<file path="config.mk">
export PLATFORM = asap7
export DESIGN_NAME = sha256_sigma_unit_flat
export DESIGN_NICKNAME = d
export VERILOG_FILES = /design/src/rtl/sha256_pkg.sv /design/src/rtl/sha256_sigma_unit_if.sv /design/src/rtl/sha256_sigma_core.sv /design/src/rtl/sha256_sigma_unit.sv /design/src/flat_wrapper.sv
export SDC_FILE = /design/constraint.sdc
export NUM_CORES = 1
export LEC_CHECK = 0
export ABC_AREA = 0
export BUFFER_PORTS_ARGS = -buffer_cell BUFx2_ASAP7_75t_R
export CORE_MARGIN = 2
export CORE_UTILIZATION = 30
export CORNER = TC
export CTS_BUF_LIST = BUFx8_ASAP7_75t_R BUFx16f_ASAP7_75t_R
export DETAILED_ROUTE_END_ITERATION = 8
export PLACE_DENSITY = 0.47
export SLEW_MARGIN = 20
export SYNTH_ARGS = -nofsm -noshare
export SYNTH_HDL_FRONTEND = slang
export SYNTH_HIERARCHICAL = 1
export SYNTH_MINIMUM_KEEP_SIZE = 0
export SYNTH_SLANG_ARGS = --single-unit
</file>
<file path="constraint.sdc">
# times in ps, capacitances in fF
create_clock -name clk -period 300 [get_ports clk]
set_input_delay 30 -clock clk [delete_from_list [all_inputs] [get_ports clk]]
set_output_delay 30 -clock clk [all_outputs]
set_load 10 [all_outputs]
</file>
<file path="src/rtl/sha256_pkg.sv">
// Shared SHA-256 word type and the fixed rotate/shift amounts for the four sigma functions.
package sha256_pkg;

  localparam int unsigned WORD_W = 32;

  typedef logic [WORD_W-1:0] word_t;

  localparam int unsigned BS0_A = 2;
  localparam int unsigned BS0_B = 13;
  localparam int unsigned BS0_C = 22;

  localparam int unsigned BS1_A = 6;
  localparam int unsigned BS1_B = 11;
  localparam int unsigned BS1_C = 25;

  localparam int unsigned SS0_A = 7;
  localparam int unsigned SS0_B = 18;
  localparam int unsigned SS0_C = 3;

  localparam int unsigned SS1_A = 17;
  localparam int unsigned SS1_B = 19;
  localparam int unsigned SS1_C = 10;

  function automatic word_t rotr(input word_t v, input int unsigned n);
    return (v >> n) | (v << (WORD_W - n));
  endfunction

endpackage

</file>
<file path="src/rtl/sha256_sigma_unit_if.sv">
// Operand/result bundle of the sigma unit; small_sigma1 exists only with SHA256_SIGMA_SMALL1_EN.
import sha256_pkg::*;

interface sha256_sigma_unit_if;
  logic  en;
  word_t x;
  word_t big_sigma0;
  word_t big_sigma1;
  word_t small_sigma0;
`ifdef SHA256_SIGMA_SMALL1_EN
  word_t small_sigma1;
`endif
  logic  valid;

`ifdef SHA256_SIGMA_SMALL1_EN
  modport master (output en, x, input big_sigma0, big_sigma1, small_sigma0, small_sigma1, valid);
  modport slave  (input en, x, output big_sigma0, big_sigma1, small_sigma0, small_sigma1, valid);
`else
  modport master (output en, x, input big_sigma0, big_sigma1, small_sigma0, valid);
  modport slave  (input en, x, output big_sigma0, big_sigma1, small_sigma0, valid);
`endif
endinterface

</file>
<file path="src/rtl/sha256_sigma_core.sv">
// Combinational three-term XOR sigma: ROTR(a) ^ ROTR(b) ^ (ROTR or SHR)(c).
module sha256_sigma_core
  import sha256_pkg::*;
#(
  parameter int unsigned ROT_A   = 2,
  parameter int unsigned ROT_B   = 13,
  parameter int unsigned AMT_C   = 22,
  parameter bit          SHIFT_C = 1'b0
) (
  input  word_t x,
  output word_t y
);

  word_t term_c_s;

  // SHIFT_C is elaboration-time, so this mux folds away.
  assign term_c_s = SHIFT_C ? (x >> AMT_C) : rotr(x, AMT_C);
  assign y        = rotr(x, ROT_A) ^ rotr(x, ROT_B) ^ term_c_s;

endmodule

</file>
<file path="src/rtl/sha256_sigma_unit.sv">
// Registered SHA-256 sigma unit: one operand in, Σ0/Σ1/σ0 (and σ1 with SHA256_SIGMA_SMALL1_EN) out one cycle later.
module sha256_sigma_unit
  import sha256_pkg::*;
(
  input  logic                clk,
  input  logic                rst,
  sha256_sigma_unit_if.slave  bus
);

  word_t big_sigma0_s;
  word_t big_sigma1_s;
  word_t small_sigma0_s;
  word_t big_sigma0_r;
  word_t big_sigma1_r;
  word_t small_sigma0_r;
  logic  valid_r;

  sha256_sigma_core #(.ROT_A(BS0_A), .ROT_B(BS0_B), .AMT_C(BS0_C), .SHIFT_C(1'b0))
    u_big_sigma0 (.x(bus.x), .y(big_sigma0_s));

  sha256_sigma_core #(.ROT_A(BS1_A), .ROT_B(BS1_B), .AMT_C(BS1_C), .SHIFT_C(1'b0))
    u_big_sigma1 (.x(bus.x), .y(big_sigma1_s));

  sha256_sigma_core #(.ROT_A(SS0_A), .ROT_B(SS0_B), .AMT_C(SS0_C), .SHIFT_C(1'b1))
    u_small_sigma0 (.x(bus.x), .y(small_sigma0_s));

  // Result capture: results hold when en is low, valid marks only a fresh capture.
  always_ff @(posedge clk or posedge rst) begin
    if (rst) begin
      big_sigma0_r   <= 32'h0000_0000;
      big_sigma1_r   <= 32'h0000_0000;
      small_sigma0_r <= 32'h0000_0000;
      valid_r        <= 1'b0;
    end else begin
      valid_r <= bus.en;
      if (bus.en) begin
        big_sigma0_r   <= big_sigma0_s;
        big_sigma1_r   <= big_sigma1_s;
        small_sigma0_r <= small_sigma0_s;
      end
    end
  end

  assign bus.big_sigma0   = big_sigma0_r;
  assign bus.big_sigma1   = big_sigma1_r;
  assign bus.small_sigma0 = small_sigma0_r;
  assign bus.valid        = valid_r;

`ifdef SHA256_SIGMA_SMALL1_EN
  word_t small_sigma1_s;
  word_t small_sigma1_r;

  sha256_sigma_core #(.ROT_A(SS1_A), .ROT_B(SS1_B), .AMT_C(SS1_C), .SHIFT_C(1'b1))
    u_small_sigma1 (.x(bus.x), .y(small_sigma1_s));

  // Optional σ1 register, same enable/reset behaviour as the others.
  always_ff @(posedge clk or posedge rst) begin
    if (rst) begin
      small_sigma1_r <= 32'h0000_0000;
    end else if (bus.en) begin
      small_sigma1_r <= small_sigma1_s;
    end else begin
      small_sigma1_r <= small_sigma1_r;
    end
  end

  assign bus.small_sigma1 = small_sigma1_r;
`endif

endmodule

</file>
<file path="src/flat_wrapper.sv">
// flat-port wrapper written by rule: the top's interface ports become plain ports
module sha256_sigma_unit_flat import sha256_pkg::*;
  (clk, rst, bus_en, bus_x, bus_big_sigma0, bus_big_sigma1, bus_small_sigma0, bus_valid);
  sha256_sigma_unit_if bus_i ();
  input  logic clk;
  input  logic rst;
  input wire logic [$bits(bus_i.en)-1:0] bus_en;
  input wire logic [$bits(bus_i.x)-1:0] bus_x;
  output wire logic [$bits(bus_i.big_sigma0)-1:0] bus_big_sigma0;
  output wire logic [$bits(bus_i.big_sigma1)-1:0] bus_big_sigma1;
  output wire logic [$bits(bus_i.small_sigma0)-1:0] bus_small_sigma0;
  output wire logic [$bits(bus_i.valid)-1:0] bus_valid;
  assign bus_i.en = bus_en;
  assign bus_i.x = bus_x;
  assign bus_big_sigma0 = bus_i.big_sigma0;
  assign bus_big_sigma1 = bus_i.big_sigma1;
  assign bus_small_sigma0 = bus_i.small_sigma0;
  assign bus_valid = bus_i.valid;
  sha256_sigma_unit u_core (.clk(clk), .rst(rst), .bus(bus_i));
endmodule
</file>
<file path="asap7_excerpts/config.mk">
# Excerpt of asap7/config.mk
# The design's config.mk overrides what is set with ?=.
export DONT_USE_CELLS          = *x1p*_ASAP7* *xp*_ASAP7*
export DONT_USE_CELLS          += SDF* ICG*
export PLACE_DENSITY ?= 0.60
export MIN_ROUTING_LAYER       ?= M2
export MIN_CLK_ROUTING_LAYER   ?= M4
export MAX_ROUTING_LAYER       ?= M7
</file>
<file path="asap7_excerpts/tech.lef">
# Excerpt of asap7/lef/asap7_tech_1x_201209.lef
LAYER M1
  TYPE ROUTING ;
  DIRECTION VERTICAL ;
  PITCH 0.036 ;
  WIDTH 0.018 ;
END M1
LAYER M2
  TYPE ROUTING ;
  DIRECTION HORIZONTAL ;
  WIDTH 0.018 ;
  PITCH 0.045 0.036 ;
END M2
LAYER M3
  TYPE ROUTING ;
  DIRECTION VERTICAL ;
  PITCH 0.036 ;
  WIDTH 0.018 ;
END M3
LAYER M4
  TYPE ROUTING ;
  DIRECTION HORIZONTAL ;
  PITCH 0.048 ;
  WIDTH 0.024 ;
END M4
LAYER M5
  TYPE ROUTING ;
  DIRECTION VERTICAL ;
  PITCH 0.048 ;
  WIDTH 0.024 ;
END M5
LAYER M6
  TYPE ROUTING ;
  DIRECTION HORIZONTAL ;
  PITCH 0.064 ;
  WIDTH 0.032 ;
END M6
LAYER M7
  TYPE ROUTING ;
  DIRECTION VERTICAL ;
  PITCH 0.064 ;
  WIDTH 0.032 ;
  TYPE ROUTING ;
  DIRECTION VERTICAL ;
END M7
# Excerpt of asap7/lef/asap7sc7p5t_28_R_1x_220121a.lef
SITE asap7sc7p5t
  CLASS CORE ;
  SIZE 0.054 BY 0.270 ;
END asap7sc7p5t
</file>
<file path="asap7_excerpts/setRC.tcl">
# Excerpt of asap7/setRC.tcl
# kohm/um and fF/um, for estimates until the routed wires are extracted.
set_layer_rc -layer M2 -resistance 4.62311E-02 -capacitance 1.84542E-01
set_layer_rc -layer M3 -resistance 3.63251E-02 -capacitance 1.53955E-01
set_layer_rc -layer M4 -resistance 2.03083E-02 -capacitance 1.89434E-01
set_layer_rc -layer M5 -resistance 1.93005E-02 -capacitance 1.71593E-01
set_layer_rc -layer M6 -resistance 1.18619E-02 -capacitance 1.76146E-01
set_layer_rc -layer M7 -resistance 1.25311E-02 -capacitance 1.47030E-01
set_wire_rc -signal -resistance 3.23151E-02 -capacitance 1.73323E-01
set_wire_rc -clock -resistance 5.13971E-02 -capacitance 1.44549E-01
</file>
<file path="asap7_excerpts/cells.lib">
/* Parts of the Liberty data used for synthesis and timing (excerpt, values as in the source). It
   holds, for a selection of cell families, the type with the most total area after synthesis of run
   1. It also covers part of the worst setup path after layout of run 1. Delay tables are given for
   some arcs of that path. Further tables are examples, with their first few index points only.
   Units and nominal conditions, the same in each file, are given once. Other cells, attributes and
   tables are omitted. */
/* asap7/lib/NLDM/asap7sc7p5t_INVBUF_RVT_TT_nldm_220122.lib.gz */
library (asap7sc7p5t_INVBUF_RVT_TT_nldm_211120) {
  delay_model : table_lookup;
  capacitive_load_unit (1,ff);
  leakage_power_unit : "1pW";
  time_unit : "1ps";
  voltage_unit : "1V";
  nom_temperature : 25;
  nom_voltage : 0.7;
  operating_conditions (PVT_0P7V_25C) {
    process : 1;
    temperature : 25;
    voltage : 0.7;
  }
  lu_table_template (delay_template_7x7_x1) {
    variable_1 : input_net_transition;
    variable_2 : total_output_net_capacitance;
  }
  cell (BUFx2_ASAP7_75t_R) {
    area : 0.0729;
    pin (Y) {
      direction : output;
      function : "A";
      max_capacitance : 92.16;
      timing () {
        related_pin : "A";
        timing_sense : positive_unate;
        timing_type : combinational;
        cell_rise (delay_template_7x7_x1) {
          index_1 ("5, 10, 20, 40, 80, 160, 320");
          index_2 ("1.44, 2.88, 5.76, 11.52, 23.04, 46.08, 92.16");
          values ( \
            "17.1391, 20.4947, 26.5415, 38.1179, 60.9729, 106.576, 197.685", \
            "18.9382, 22.2233, 28.3809, 39.8884, 62.7182, 108.327, 199.436", \
            "22.2077, 25.515, 31.5351, 43.0399, 65.9169, 111.526, 202.637", \
            "27.6291, 31.04, 37.1229, 48.6769, 71.4952, 117.088, 208.215", \
            "34.9755, 38.488, 44.615, 56.2311, 79.1033, 124.755, 215.846", \
            "44.65, 48.4698, 54.6971, 66.3408, 89.2373, 135.164, 226.117", \
            "56.8816, 61.3067, 67.9985, 79.7046, 102.412, 148.057, 239.265" \
          );
        }
      }
    }
    pin (A) {
      direction : input;
      capacitance : 0.534279;
      rise_capacitance : 0.534279;
      fall_capacitance : 0.53423;
    }
  }
  cell (INVx1_ASAP7_75t_R) {
    area : 0.04374;
    leakage_power () {
      value : 51.1588;
    }
    pin (Y) {
      direction : output;
      function : "!A";
      max_capacitance : 46.08;
      timing () {
        related_pin : "A";
        timing_sense : negative_unate;
        timing_type : combinational;
        cell_rise (delay_template_7x7_x1) {
          index_1 ("5, 10, 20, 40, 80, 160, 320");
          index_2 ("0.72, 1.44, 2.88, 5.76, 11.52, 23.04, 46.08");
          values ( \
            "6.90715, 9.84125, 15.5755, 26.9756, 49.6911, 95.0852, 185.841", \
            "8.69936, 11.6159, 17.3129, 28.738, 51.4415, 96.774, 187.526", \
            "11.5932, 15.2686, 21.1646, 32.4575, 55.0418, 100.506, 191.151", \
            "15.6899, 20.6986, 28.2361, 39.9619, 62.513, 107.798, 198.791", \
            "21.0838, 28.1233, 38.7407, 54.3196, 77.9532, 123.03, 213.516", \
            "28.5652, 38.3047, 53.061, 74.7708, 106.1, 154.007, 243.749", \
            "38.8422, 52.0426, 72.259, 102.852, 146.785, 210.057, 305.864" \
          );
        }
      }
    }
    pin (A) {
      direction : input;
      capacitance : 0.619928;
      rise_capacitance : 0.619928;
      fall_capacitance : 0.619647;
    }
  }
}
/* asap7/lib/NLDM/asap7sc7p5t_OA_RVT_TT_nldm_211120.lib.gz */
library (asap7sc7p5t_OA_RVT_TT_nldm_211120) {
  cell (OA21x2_ASAP7_75t_R) {
    area : 0.10206;
    leakage_power () {
      value : 177.822;
    }
    pin (Y) {
      direction : output;
      function : "(A1 * B) + (A2 * B)";
      max_capacitance : 92.16;
    }
    pin (A1) {
      direction : input;
      capacitance : 0.554684;
      rise_capacitance : 0.547145;
      fall_capacitance : 0.554684;
    }
    pin (A2) {
      direction : input;
      capacitance : 0.584891;
      rise_capacitance : 0.583924;
      fall_capacitance : 0.584891;
    }
    pin (B) {
      direction : input;
      capacitance : 0.572654;
      rise_capacitance : 0.572654;
      fall_capacitance : 0.565111;
    }
  }
}
/* asap7/lib/NLDM/asap7sc7p5t_SEQ_RVT_TT_nldm_220123.lib */
library (asap7sc7p5t_SEQ_RVT_TT_nldm_220123) {
  power_lut_template (passive_power_template_7x1) {
    variable_1 : input_transition_time;
  }
  cell (DFFASRHQNx1_ASAP7_75t_R) {
    area : 0.37908;
    leakage_power () {
      value : 288.555;
    }
    pin (QN) {
      direction : output;
      function : "IQN";
      max_capacitance : 46.08;
    }
    pin (CLK) {
      direction : input;
      capacitance : 0.462899;
      rise_capacitance : 0.462899;
      fall_capacitance : 0.461096;
      internal_power () {
        when : "(!D * !RESETN * !SETN * !QN)";
        rise_power (passive_power_template_7x1) {
          index_1 ("5, 10, 20");
          values ( \
            "0.267014, 0.264108, 0.259228" \
          );
        }
      }
    }
    pin (D) {
      direction : input;
      capacitance : 0.561679;
      rise_capacitance : 0.561679;
      fall_capacitance : 0.558755;
    }
    pin (RESETN) {
      direction : input;
      capacitance : 0.73979;
      rise_capacitance : 0.73979;
      fall_capacitance : 0.737324;
    }
    pin (SETN) {
      direction : input;
      capacitance : 1.07945;
      rise_capacitance : 1.07724;
      fall_capacitance : 1.07945;
    }
    ff (IQN,IQNN) {
      clear : "!SETN";
      clocked_on : "CLK";
      next_state : "!D";
      preset : "!RESETN";
    }
  }
}
/* asap7/lib/NLDM/asap7sc7p5t_SIMPLE_RVT_TT_nldm_211120.lib.gz */
library (asap7sc7p5t_SIMPLE_RVT_TT_nldm_211120) {
  cell (NAND2x1_ASAP7_75t_R) {
    area : 0.08748;
    leakage_power () {
      value : 91.2355;
    }
    pin (Y) {
      direction : output;
      function : "(!A) + (!B)";
      max_capacitance : 46.08;
    }
    pin (A) {
      direction : input;
      capacitance : 0.990183;
      rise_capacitance : 0.990183;
      fall_capacitance : 0.953971;
    }
    pin (B) {
      direction : input;
      capacitance : 0.990331;
      rise_capacitance : 0.988843;
      fall_capacitance : 0.990331;
    }
  }
  cell (XNOR2x1_ASAP7_75t_R) {
    area : 0.17496;
    leakage_power () {
      value : 232.348;
    }
    pin (Y) {
      direction : output;
      function : "(A * B) + (!A * !B)";
      max_capacitance : 46.08;
    }
    pin (A) {
      direction : input;
      capacitance : 1.51956;
      rise_capacitance : 1.48636;
      fall_capacitance : 1.51956;
    }
    pin (B) {
      direction : input;
      capacitance : 1.51635;
      rise_capacitance : 1.50544;
      fall_capacitance : 1.51635;
    }
  }
}
</file>
[Yosys cells after proc, flatten, opt, wreduce, memory -nomap -nowiden]
Cells that the tools add are included.
Cells by class
  bitwise logic cells: 14
Operators by type and width (count)
  $xor A32 B32 Y32: 5
  $or A10 B32 Y32: 1
  $or A14 B32 Y32: 1
  $or A19 B32 Y32: 1
  $or A21 B32 Y32: 1
  $or A25 B32 Y32: 1
  $or A26 B32 Y32: 1
  $or A30 B32 Y32: 1
  $or A7 B32 Y32: 1
  $xor A32 B29 Y32: 1
Storage, ports and cells
  register bits: 97
  bits of input ports: 35
  output and inout bits: 97
  logic and storage cells: 18

[Logic depth before layout (Yosys ltp)]
Gate-level depths: netlist of run 1.
  depth after elaboration: 3
  mapped depth: 5
  depth with buffers taken out: 5

[Modules after synthesis]
The synthesis of run 1 kept the hierarchy.
Modules (own cells, without submodules)
  sha256_sigma_unit: times used 1, cells an instance 505, area each 65.887 um^2, sequential area each 36.771 um^2
  sha256_sigma_core (u_core.u_big_sigma0 ...): times used 2, cells an instance 64, area each 11.197 um^2, sequential area each 0.000 um^2
  sha256_sigma_core (u_core.u_small_sigma0): times used 1, cells an instance 61, area each 10.629 um^2, sequential area each 0.000 um^2

[Least setup slack after synthesis of run 1]
No wires, ideal clock.
  path type: register to register
  start: register u_core/bus.big_sigma0[0] (netlist name)
  end: register u_core.big_sigma0_r[0], in the netlist u_core/bus.big_sigma0[0]
  setup time: 20.1 ps
  data arrival time: 138.2 ps
  data required time: 279.9 ps
  setup slack: 141.7 ps
  cell stages (with the launch flop): 3
  path buffers: 0
  period minus slack after synthesis: 158.3 ps
  cells stage by stage: DFFASRHQNx1 INVx1 OA21x2
RTL lines
  to (signal assigned): line sha256_sigma_unit.sv:37  | big_sigma0_r <= big_sigma0_s;
  to (decl): line sha256_sigma_unit.sv:13  | word_t big_sigma0_r;

[Final worst setup path of run 1]
  start: register u_core.big_sigma0_r[24], in the netlist u_core/bus.big_sigma0[24]
  end: output port bus_big_sigma0[24]
RTL lines
  to (decl): line flat_wrapper.sv:9  | output wire logic [$bits(bus_i.big_sigma0)-1:0] bus_big_sigma0;
No word-level cell between the ends.

[Use of the excerpt's cells after synthesis of run 1]
Cells by type
  DFFASRHQNx1: count 97, total area 36.771 um^2
  XNOR2x1: count 186, total area 32.543 um^2
  OA21x2: count 96, total area 9.798 um^2
  INVx1: count 194, total area 8.486 um^2
  NAND2x1: count 96, total area 8.398 um^2
  BUFx2: count 2, total area 0.146 um^2
  types not in the excerpt (4): count 23, total area 2.770 um^2
  all cells: count 694, total area 98.911 um^2

[Worst setup path after layout of run 1, arc by arc]
Loads are pin plus wire capacitance. Wire resistance can move a delay away from a plain table lookup.
Launch
  path type: register to output
  clock arrival at the launching flip-flop: 57.2 ps
Arc by arc
  DFFASRHQNx1: arc CLK -> QN, edges rise -> fall, input wire delay 0.0 ps, input transition 19.4 ps, load capacitance 0.64 fF, arc delay 56.5 ps, arrival at the output 113.8 ps
  INVx1: arc A -> Y, edges fall -> rise, input wire delay 0.0 ps, input transition 20.0 ps, load capacitance 2.57 fF, arc delay 19.6 ps, arrival at the output 133.4 ps
  BUFx2: arc A -> Y, edges rise -> rise, input wire delay 0.7 ps, input transition 27.5 ps, load capacitance 10.55 fF, arc delay 42.1 ps, arrival at the output 176.2 ps
At the end point
  data arrival time: 178.1 ps
  data required time: 270.0 ps
  setup slack: 91.9 ps

==> results of run 1 <==
[cell type report]
cell class | instances | area (sq um)
timing repair buffer | 139 | 10.6
inverter | 194 | 8.51
fill | 1702 | 205
sequential | 97 | 36.8
tie | 97 | 4.24
multi-input combinational | 381 | 51.2
clock buffer | 10 | 1.75
tap | 132 | 3.85
clock inverter | 6 | 0.408
[placed cells by master, fill, tap and decap left out, drive strengths merged]
| cell type | n |
|---|---|
| OA21 | 96 |
| XNOR2 | 186 |
| NAND2 | 96 |
| BUF | 149 |
| TIEHI | 97 |
| INV | 200 |
| DFFASRHQN | 97 |
| XOR2 | 3 |
[state kept, by name (all words and copies together), names as in the netlist]
register / flops
u_core/bus.big_sigma0: 32
u_core/bus.big_sigma1: 32
u_core/bus.small_sigma0: 32
u_core/bus.valid: 1
[kinds of logic after synthesis]
kind of cell,Yosys count,share of synthesized area (%)
AND/OR/NAND/NOR,96,8.49
XOR/XNOR,189,33.4
buffers and inverters,215,11.0
other,1,0.0442
AO/OA/AOI/OAI,96,9.91
flip-flops,97,37.2
[metrics by stage]
step | power [mW] | cell area (sq um) | setup WS [ps]
2_1_floorplan | 0.963 | 103 | 13.1
3_3_place_gp | 1.11 | 115 | 79.9
3_5_place_dp | 1.11 | 115 | 80.0
4_1_cts | 1.38 | 117 | 86.6
5_1_grt | 1.41 | 117 | 82.4
6_report | 1.36 | 117 | 91.9
[critical path, stage by stage, from the launching register on]
cell and delay (ps):
DFFASRHQNx1 57, INVx1 20, BUFx2 42
[report_power, final]
group	leakage [nW]	switching [mW]	internal [mW]	total, mW
sequential	18.1	0.0163	0.410	0.426
combinational	52.5	0.453	0.217	0.670
clock	2.80	0.145	0.120	0.265
[path summary, 6_finish.rpt]
kind	startpoint	endpoint	slack (ps)	cells past startpoint
setup / recovery	u_core/bus.big_sigma0[24]	bus_big_sigma0[24]	92	2
hold / removal	rst	u_core/bus.big_sigma1[5]	4	3
setup reg to reg	u_core/bus.big_sigma0[24]	u_core/bus.big_sigma0[24]	183	2
hold reg to reg	u_core/bus.small_sigma0[30]	u_core/bus.small_sigma0[30]	71	2
max in group asynchronous	rst	u_core/bus.big_sigma0[26]	235	3
min in group clk	bus_en	u_core/bus.big_sigma0[19]	33	3
[metal layers]
layer	routed length [microns]	part of all wire, %	vias up	track usage, %
M7	0	0	-	0
M6	0	0	0	0
M5	99	3.9	0	2.01
M4	265	10	84	2.84
M3	1140	44	359	11.5
M2	1060	41	3571	15.2
M1	-	-	2037	-
==> metrics.csv, run 1 <==
metric,value,unit
status,completed,
Worst-Margin Slew,193,ps
total number of vias,6051,
GPL Wtd Cong,0.536,
largest net degree at the start of global routing,98,
RSZ-0062 raised after global routing,no,
power per cell area,11600,nW/um^2
Synth top area share,37.2,%
asr flop ratio synth,100,%
Buffers on Ports,131,
routed wire length,2570,microns
slew margin rel.,39.6,%
cts hold-fix bufs,0,
first-pass iteration count of the detailed router,4,
via-per-instance ratio,5.73,
yosys warns,36,
total grt overflow,0,
Boundary Pins,132,
dominant cells by area after synthesis,"DFFASRHQNx1 (37%), XNOR2x1 (33%), OA21x2 (9.9%), INVx1 (8.6%), NAND2x1 (8.5%)",
CP Data Required Time,270,ps
"Area growth, synth to finish",18.6,%
first-pass GRT wire length,3640,microns
ys flop type,DFFASRHQNx1,
Final Util,36.4,%
DIE AREA,491,sq um
vias in the first global route,5327,
# Post-CTS Setup Buffers,0,
synth cell count leaders,"INVx1 (194), XNOR2x1 (186), DFFASRHQNx1 (97), NAND2x1 (96), OA21x2 (96)",
period utilisation layout,69.4,%
drt drc,0,
"Clk Latency, worst-skew pair",57,ps
Final TNS setup,0,ps
Hold/Removal Path Class,primary input to async pin,
"count leader, synth",INVx1,
DP Wirelength,1840,microns
Iteration-0 DRC Markers,113,
worst vdd ir,0.00252,V
Clock Path Buffers,2,
Final #Nets,954,
Die Span Y,22.2,microns
worst clock skew,0,ps
Mapped Cells,694,
DIE WIDTH,22.2,microns
Routed Antenna Nets,0,
final setup vio count,0,
"Distinct cells, synth",10,
Final Non-Filler Cells,1056,
CTS root buf,BUFx8,
routed wire length per instance,2.43,microns
Critical Path AT,178,ps
Cells after DPL,1040,
sequential share of the synthesized area,37.2,%
Synth Register Bits,97,
initial core utilization,30.7,%
std cell rows,66,
CP endpoint kind,output port,
Worst-path clk slew,19,ps
total core area,322,sq um
hold_ws,4.44,ps
Post-Synthesis Cell Area,98.9,sq um
post-CTS sizing,0,
CTS tree,built,
ratio of cells with drive above 1 in the final layout,27.5,%
Leakage Power,73.4,nW
CP Launch Type,flip-flop,
Critical Path Fanout Max,2,
Ant. Diodes,0,
Hold Fails Final Rpt,0,
Final Max Slew Viols,0,
final worst path period need,208,ps
CTS Sinks,97,
GR Util All Layers,6.39,%
Avg Inst Size Synth,0.143,sq um
Num CTS Buffers,9,
post-synth top area cell,DFFASRHQNx1,
Fmax achieved,4810,MHz
total of max-cap violations,0,
Crit Path Class,flip-flop to output port,
H-Tree Depth,3,
Note: power is estimated with default switching activity, not from simulation.
==> run 2, diff against run 1 <==
clock period = 210 ps   (was 300 ps; I/O delays follow)
==> metrics.csv, run 2 (same netlist as run 1, synthesis figures left out) <==
metric,value,unit
CP Launch Type,flip-flop,
routed wire length per instance,2.39,microns
"most common cell after layout, fill and taps aside",INVx1,
initial core utilization,30.7,%
status,completed,
Buffers on Ports,131,
total core area,322,sq um
Worst-path clk slew,20,ps
slew margin rel.,71.3,%
# fillers,1718,
DIE AREA,491,sq um
Hold/Removal Path Class,primary input to async pin,
DP Wirelength,2030,microns
Worst-Margin Slew,91.9,ps
vias in the first global route,5832,
CTS root buf,BUFx8,
Boundary Pins,132,
Final Non-Filler Cells,1095,
Seq pwr share,31.2,%
total grt overflow,0,
worst vdd ir,0.00400,V
period utilisation layout,94.0,%
GPL Wtd Cong,0.551,
most frequent cells in the layout,"INVx1 (197), XNOR2x1 (186), BUFx2 (134)",
Fmax achieved,5070,MHz
Comb pwr share,50.1,%
CTS Sinks,97,
Clock power frac,18.7,%
H-Tree Depth,3,
RSZ-0062 raised after global routing,no,
CTS tree,built,
Final Util,37.6,%
final setup vio count,0,
internal power,1.08,mW
Crit Path Class,flip-flop to output port,
Die Span Y,22.2,microns
first-pass GRT wire length,3800,microns
Reg2Reg Capture Point,u_core/bus.big_sigma0[9],
Clock Path Buffers,2,
CP Data Required Time,189,ps
WL M3,1180,microns
drt drc,0,
"Clk Latency, worst-skew pair",57,ps
power per cell area,16100,nW/um^2
std cell rows,66,
Ant. Diodes,0,
Cells after DPL,1075,
Final #Nets,993,
worst clock skew,0,ps
R2R Setup Slk,94,ps
Routed Antenna Nets,0,
routed wire length,2610,microns
DIE WIDTH,22.2,microns
Final TNS setup,0,ps
Num CTS Buffers,9,
first-pass iteration count of the detailed router,4,
ratio of cells with drive above 1 in the final layout,30.1,%
reg2reg start,u_core/bus.big_sigma0[9],
hold_ws,4.41,ps
Sw Ratio,44.7,%
CP endpoint kind,output port,
via-per-instance ratio,5.70,
Leakage Power,78.2,nW
cells on worst reg2reg path,2,
Hold Fails Final Rpt,0,
Critical Path AT,176,ps
total number of vias,6243,
total of max-cap violations,0,
"Area growth, synth to finish",22.5,%
Critical Path Fanout Max,2,
Multi-input gate area,51.2,sq um
Final Max Slew Viols,0,
M2 WL,1060,microns
final worst path period need,197,ps
DR WL M4,265,microns
Net Sw Power,0.873,mW
Iteration-0 DRC Markers,104,
GR Util All Layers,6.54,%
largest net degree at the start of global routing,33,
sequential cell area,36.8,sq um
## run 2: changes by cell type in the layout (fill, tap and decap cells not counted), sizes merged
cell	before	now
BUF	149	188
## run 2: worst max-delay path by stage
| stage | cells after the start | slack [ps] | startpoint | endpoint |
|---|---|---|---|---|
| after global placement | 6 | 3 | bus_x[24] | u_core/bus.big_sigma0[22] |
| after floorplan | 2 | 52 | u_core/bus.big_sigma0[0] | u_core/bus.big_sigma0[0] |
| after global routing | 2 | 3 | u_core/bus.big_sigma0[25] | bus_big_sigma0[25] |
| final | 2 | 13 | u_core/bus.big_sigma0[25] | bus_big_sigma0[25] |
| after detailed placement | 6 | 4 | bus_x[24] | u_core/bus.big_sigma0[22] |
| after CTS | 2 | 7 | u_core/bus.big_sigma0[25] | bus_big_sigma0[25] |
## run 2: what timing repair did
item                                   in CTS  in global routing
hold buffers                                4                  0
resized for setup                           0                  0
endpoints found under the hold margin      11                  0
setup buffers                               0                  0
## run 2: final cells by class
| cell class | instances | area share, % |
|---|---|---|
| multi-input combinational | 381 | 42.3 |
| tie | 97 | 3.50 |
| clock buffer | 10 | 1.44 |
| clock inverter | 6 | 0.277 |
| sequential | 97 | 30.3 |
| inverter | 194 | 7.03 |
| tap | 132 | 3.18 |
| timing repair buffer | 178 | 12.0 |
## run 2: power groups by stage
stage	clock (mW)	combinational [mW]	sequential (mW)
after floorplan	0	0.754	0.620
after global placement	0	0.991	0.621
after detailed placement	0	0.991	0.622
after CTS	0.374	0.995	0.610
after global routing	0.389	1.03	0.612
final	0.366	0.979	0.609
## run 2: through the flow
stage	setup slack [ps]	total power, mW	cell area, sq um
after CTS	6.89	1.98	121
after detailed placement	3.96	1.61	119
after global routing	3.38	2.03	121
final	12.6	1.95	121
after global placement	3.23	1.61	119
after floorplan	51.7	1.37	103
## run 2: critical path, stage by stage (launching register included)
cell	delay, ps
DFFASRHQNx1	56
INVx1	20
BUFx2	41
## run 2: metal layers
layer,up-vias,GRT usage [%]
M2,3675,15.2
M1,2123,-
M4,86,2.86
M6,0,0
M3,357,12.2
M5,2,1.93
M7,-,0
==> run 3, diff against run 2 <==
CORE_UTILIZATION = 58   (was 30)
PLACE_DENSITY = 0.8   (was 0.47)
==> metrics.csv, run 3 (same netlist as run 1, synthesis figures left out) <==
metric,value,unit
status,completed,
Final #Nets,994,
GPL Wtd Cong,0.595,
first-pass iteration count of the detailed router,4,
routed wire length,2170,microns
period utilisation layout,93.2,%
Ant. Diodes,0,
final worst slack,14.4,ps
Crit Path Class,flip-flop to output port,
Final Max Slew Viols,0,
most frequent cells in the layout,"INVx1 (193), XNOR2x1 (186), BUFx2 (135)",
Num CTS Buffers,9,
Final TNS setup,0,ps
post-CTS sizing,0,
Buffers on Ports,131,
H-Tree Depth,3,
first-pass GRT wire length,3270,microns
routed wire length per instance,2.06,microns
GR Util All Layers,9.21,%
Die Span Y,17.1,microns
Hold Path Stages,2,
"Clk Latency, worst-skew pair",56,ps
std cell rows,47,
Routed Antenna Nets,0,
Crit-path slowest cell,DFFASRHQNx1,
Critical Path Fanout Max,2,
"most common cell after layout, fill and taps aside",INVx1,
DIE AREA,291,sq um
total number of vias,6249,
Crit path buffers/inverters,2,
RSZ-0062 raised after global routing,no,
# fillers,832,
"Area growth, synth to finish",21.6,%
worst stage delay on the critical path,57,ps
slew margin rel.,60.5,%
final worst path period need,196,ps
Boundary Pins,132,
Critical Path AT,175,ps
CTS tree,built,
crit-path cells,"INVx1, BUFx2",
CP endpoint kind,output port,
Worst-path clk slew,21,ps
total of max-cap violations,0,
worst clock skew,0,ps
Clock Path Buffers,2,
Crit path depth,2,
total grt overflow,0,
CTS Sinks,97,
CP Data Required Time,189,ps
Iteration-0 DRC Markers,106,
CTS root buf,BUFx8,
total core area,164,sq um
Leakage Power,78.5,nW
DP Wirelength,1690,microns
power per cell area,16200,nW/um^2
CP top delay family,buffers and inverters,
drt drc,0,
vias in the first global route,5779,
cells on worst reg2reg path,2,
DP Worst Slack,10.2,ps
DIE WIDTH,17.1,microns
ratio of cells with drive above 1 in the final layout,30.5,%
largest net degree at the start of global routing,54,
worst vdd ir,0.00495,V
hold_ws,8.85,ps
Fmax achieved,5110,MHz
via-per-instance ratio,5.91,
Worst-Margin Slew,126,ps
final setup vio count,0,
CP Launch Type,flip-flop,
Hold Fails Final Rpt,0,
initial core utilization,60.1,%
Hold/Removal Path Class,primary input to flip-flop,
-- run 3: cell types whose count changed in the layout (fill, tap and decap cells not counted) --
cell and change:
BUFx2 +1, BUFx3 -1, BUFx6f +1, BUFx8 -1
INVx1 -4, INVx4 +3, INVx6 +1
-- run 3: routing by layer --
layer  track usage (%)  up-vias  share of wire, %  wire [microns]
M2                20.4     3450                30             645
M3                17.4      590                46            1010
M7                   0        -                 0               0
M1                   -     2118                 -               -
M6                   0        0              0.14               3
M4                4.48       89                19             411
M5                3.02        2               4.7             102
-- run 3: cell type report --
class	instances	area [sq um]	area share, %
clock buffers	9	1.57	1.31
well taps	94	2.74	2.28
tie cells	97	4.24	3.53
inverters	194	8.51	7.08
clock inverters	6	0.539	0.449
repair buffers	179	14.7	12.2
flip-flops and latches	97	36.8	30.6
multi-input cells	381	51.2	42.6
-- run 3: worst paths after layout --
| check | startpoint | endpoint | slack, ps |
|---|---|---|---|
| max | u_core/bus.big_sigma0[23] | bus_big_sigma0[23] | 14 |
| min | bus_en | u_core/bus.valid | 9 |
| max reg2reg | u_core/bus.big_sigma1[14] | u_core/bus.big_sigma1[14] | 96 |
| min reg2reg | u_core/bus.big_sigma0[26] | u_core/bus.big_sigma0[26] | 71 |
| max in group asynchronous | rst | u_core/bus.small_sigma0[8] | 109 |
| min in group asynchronous | rst | u_core/bus.big_sigma1[23] | 17 |
-- run 3: timing repair --
item                      CTS  global route
hold endpoints to repair    9             0
setup buffers               0             0
hold buffers                5             0
-- run 3: power by group --
group          total [mW]  internal (mW)  switching (mW)
Sequential          0.609          0.585          0.0241
Clock               0.366          0.161           0.205
Combinational       0.974          0.327           0.647
Total                1.95           1.07           0.877
-- run 3: per-stage QoR --
step	instance area [sq um]	std cells	utilization [%]	total power [mW]
global placement	118	1037	71.6	1.59
CTS	120	1057	73.1	1.96
finish	120	1057	73.1	1.95
detailed placement	118	1037	71.6	1.60
floorplan	103	790	-	1.37
global route	120	1057	73.1	2.01
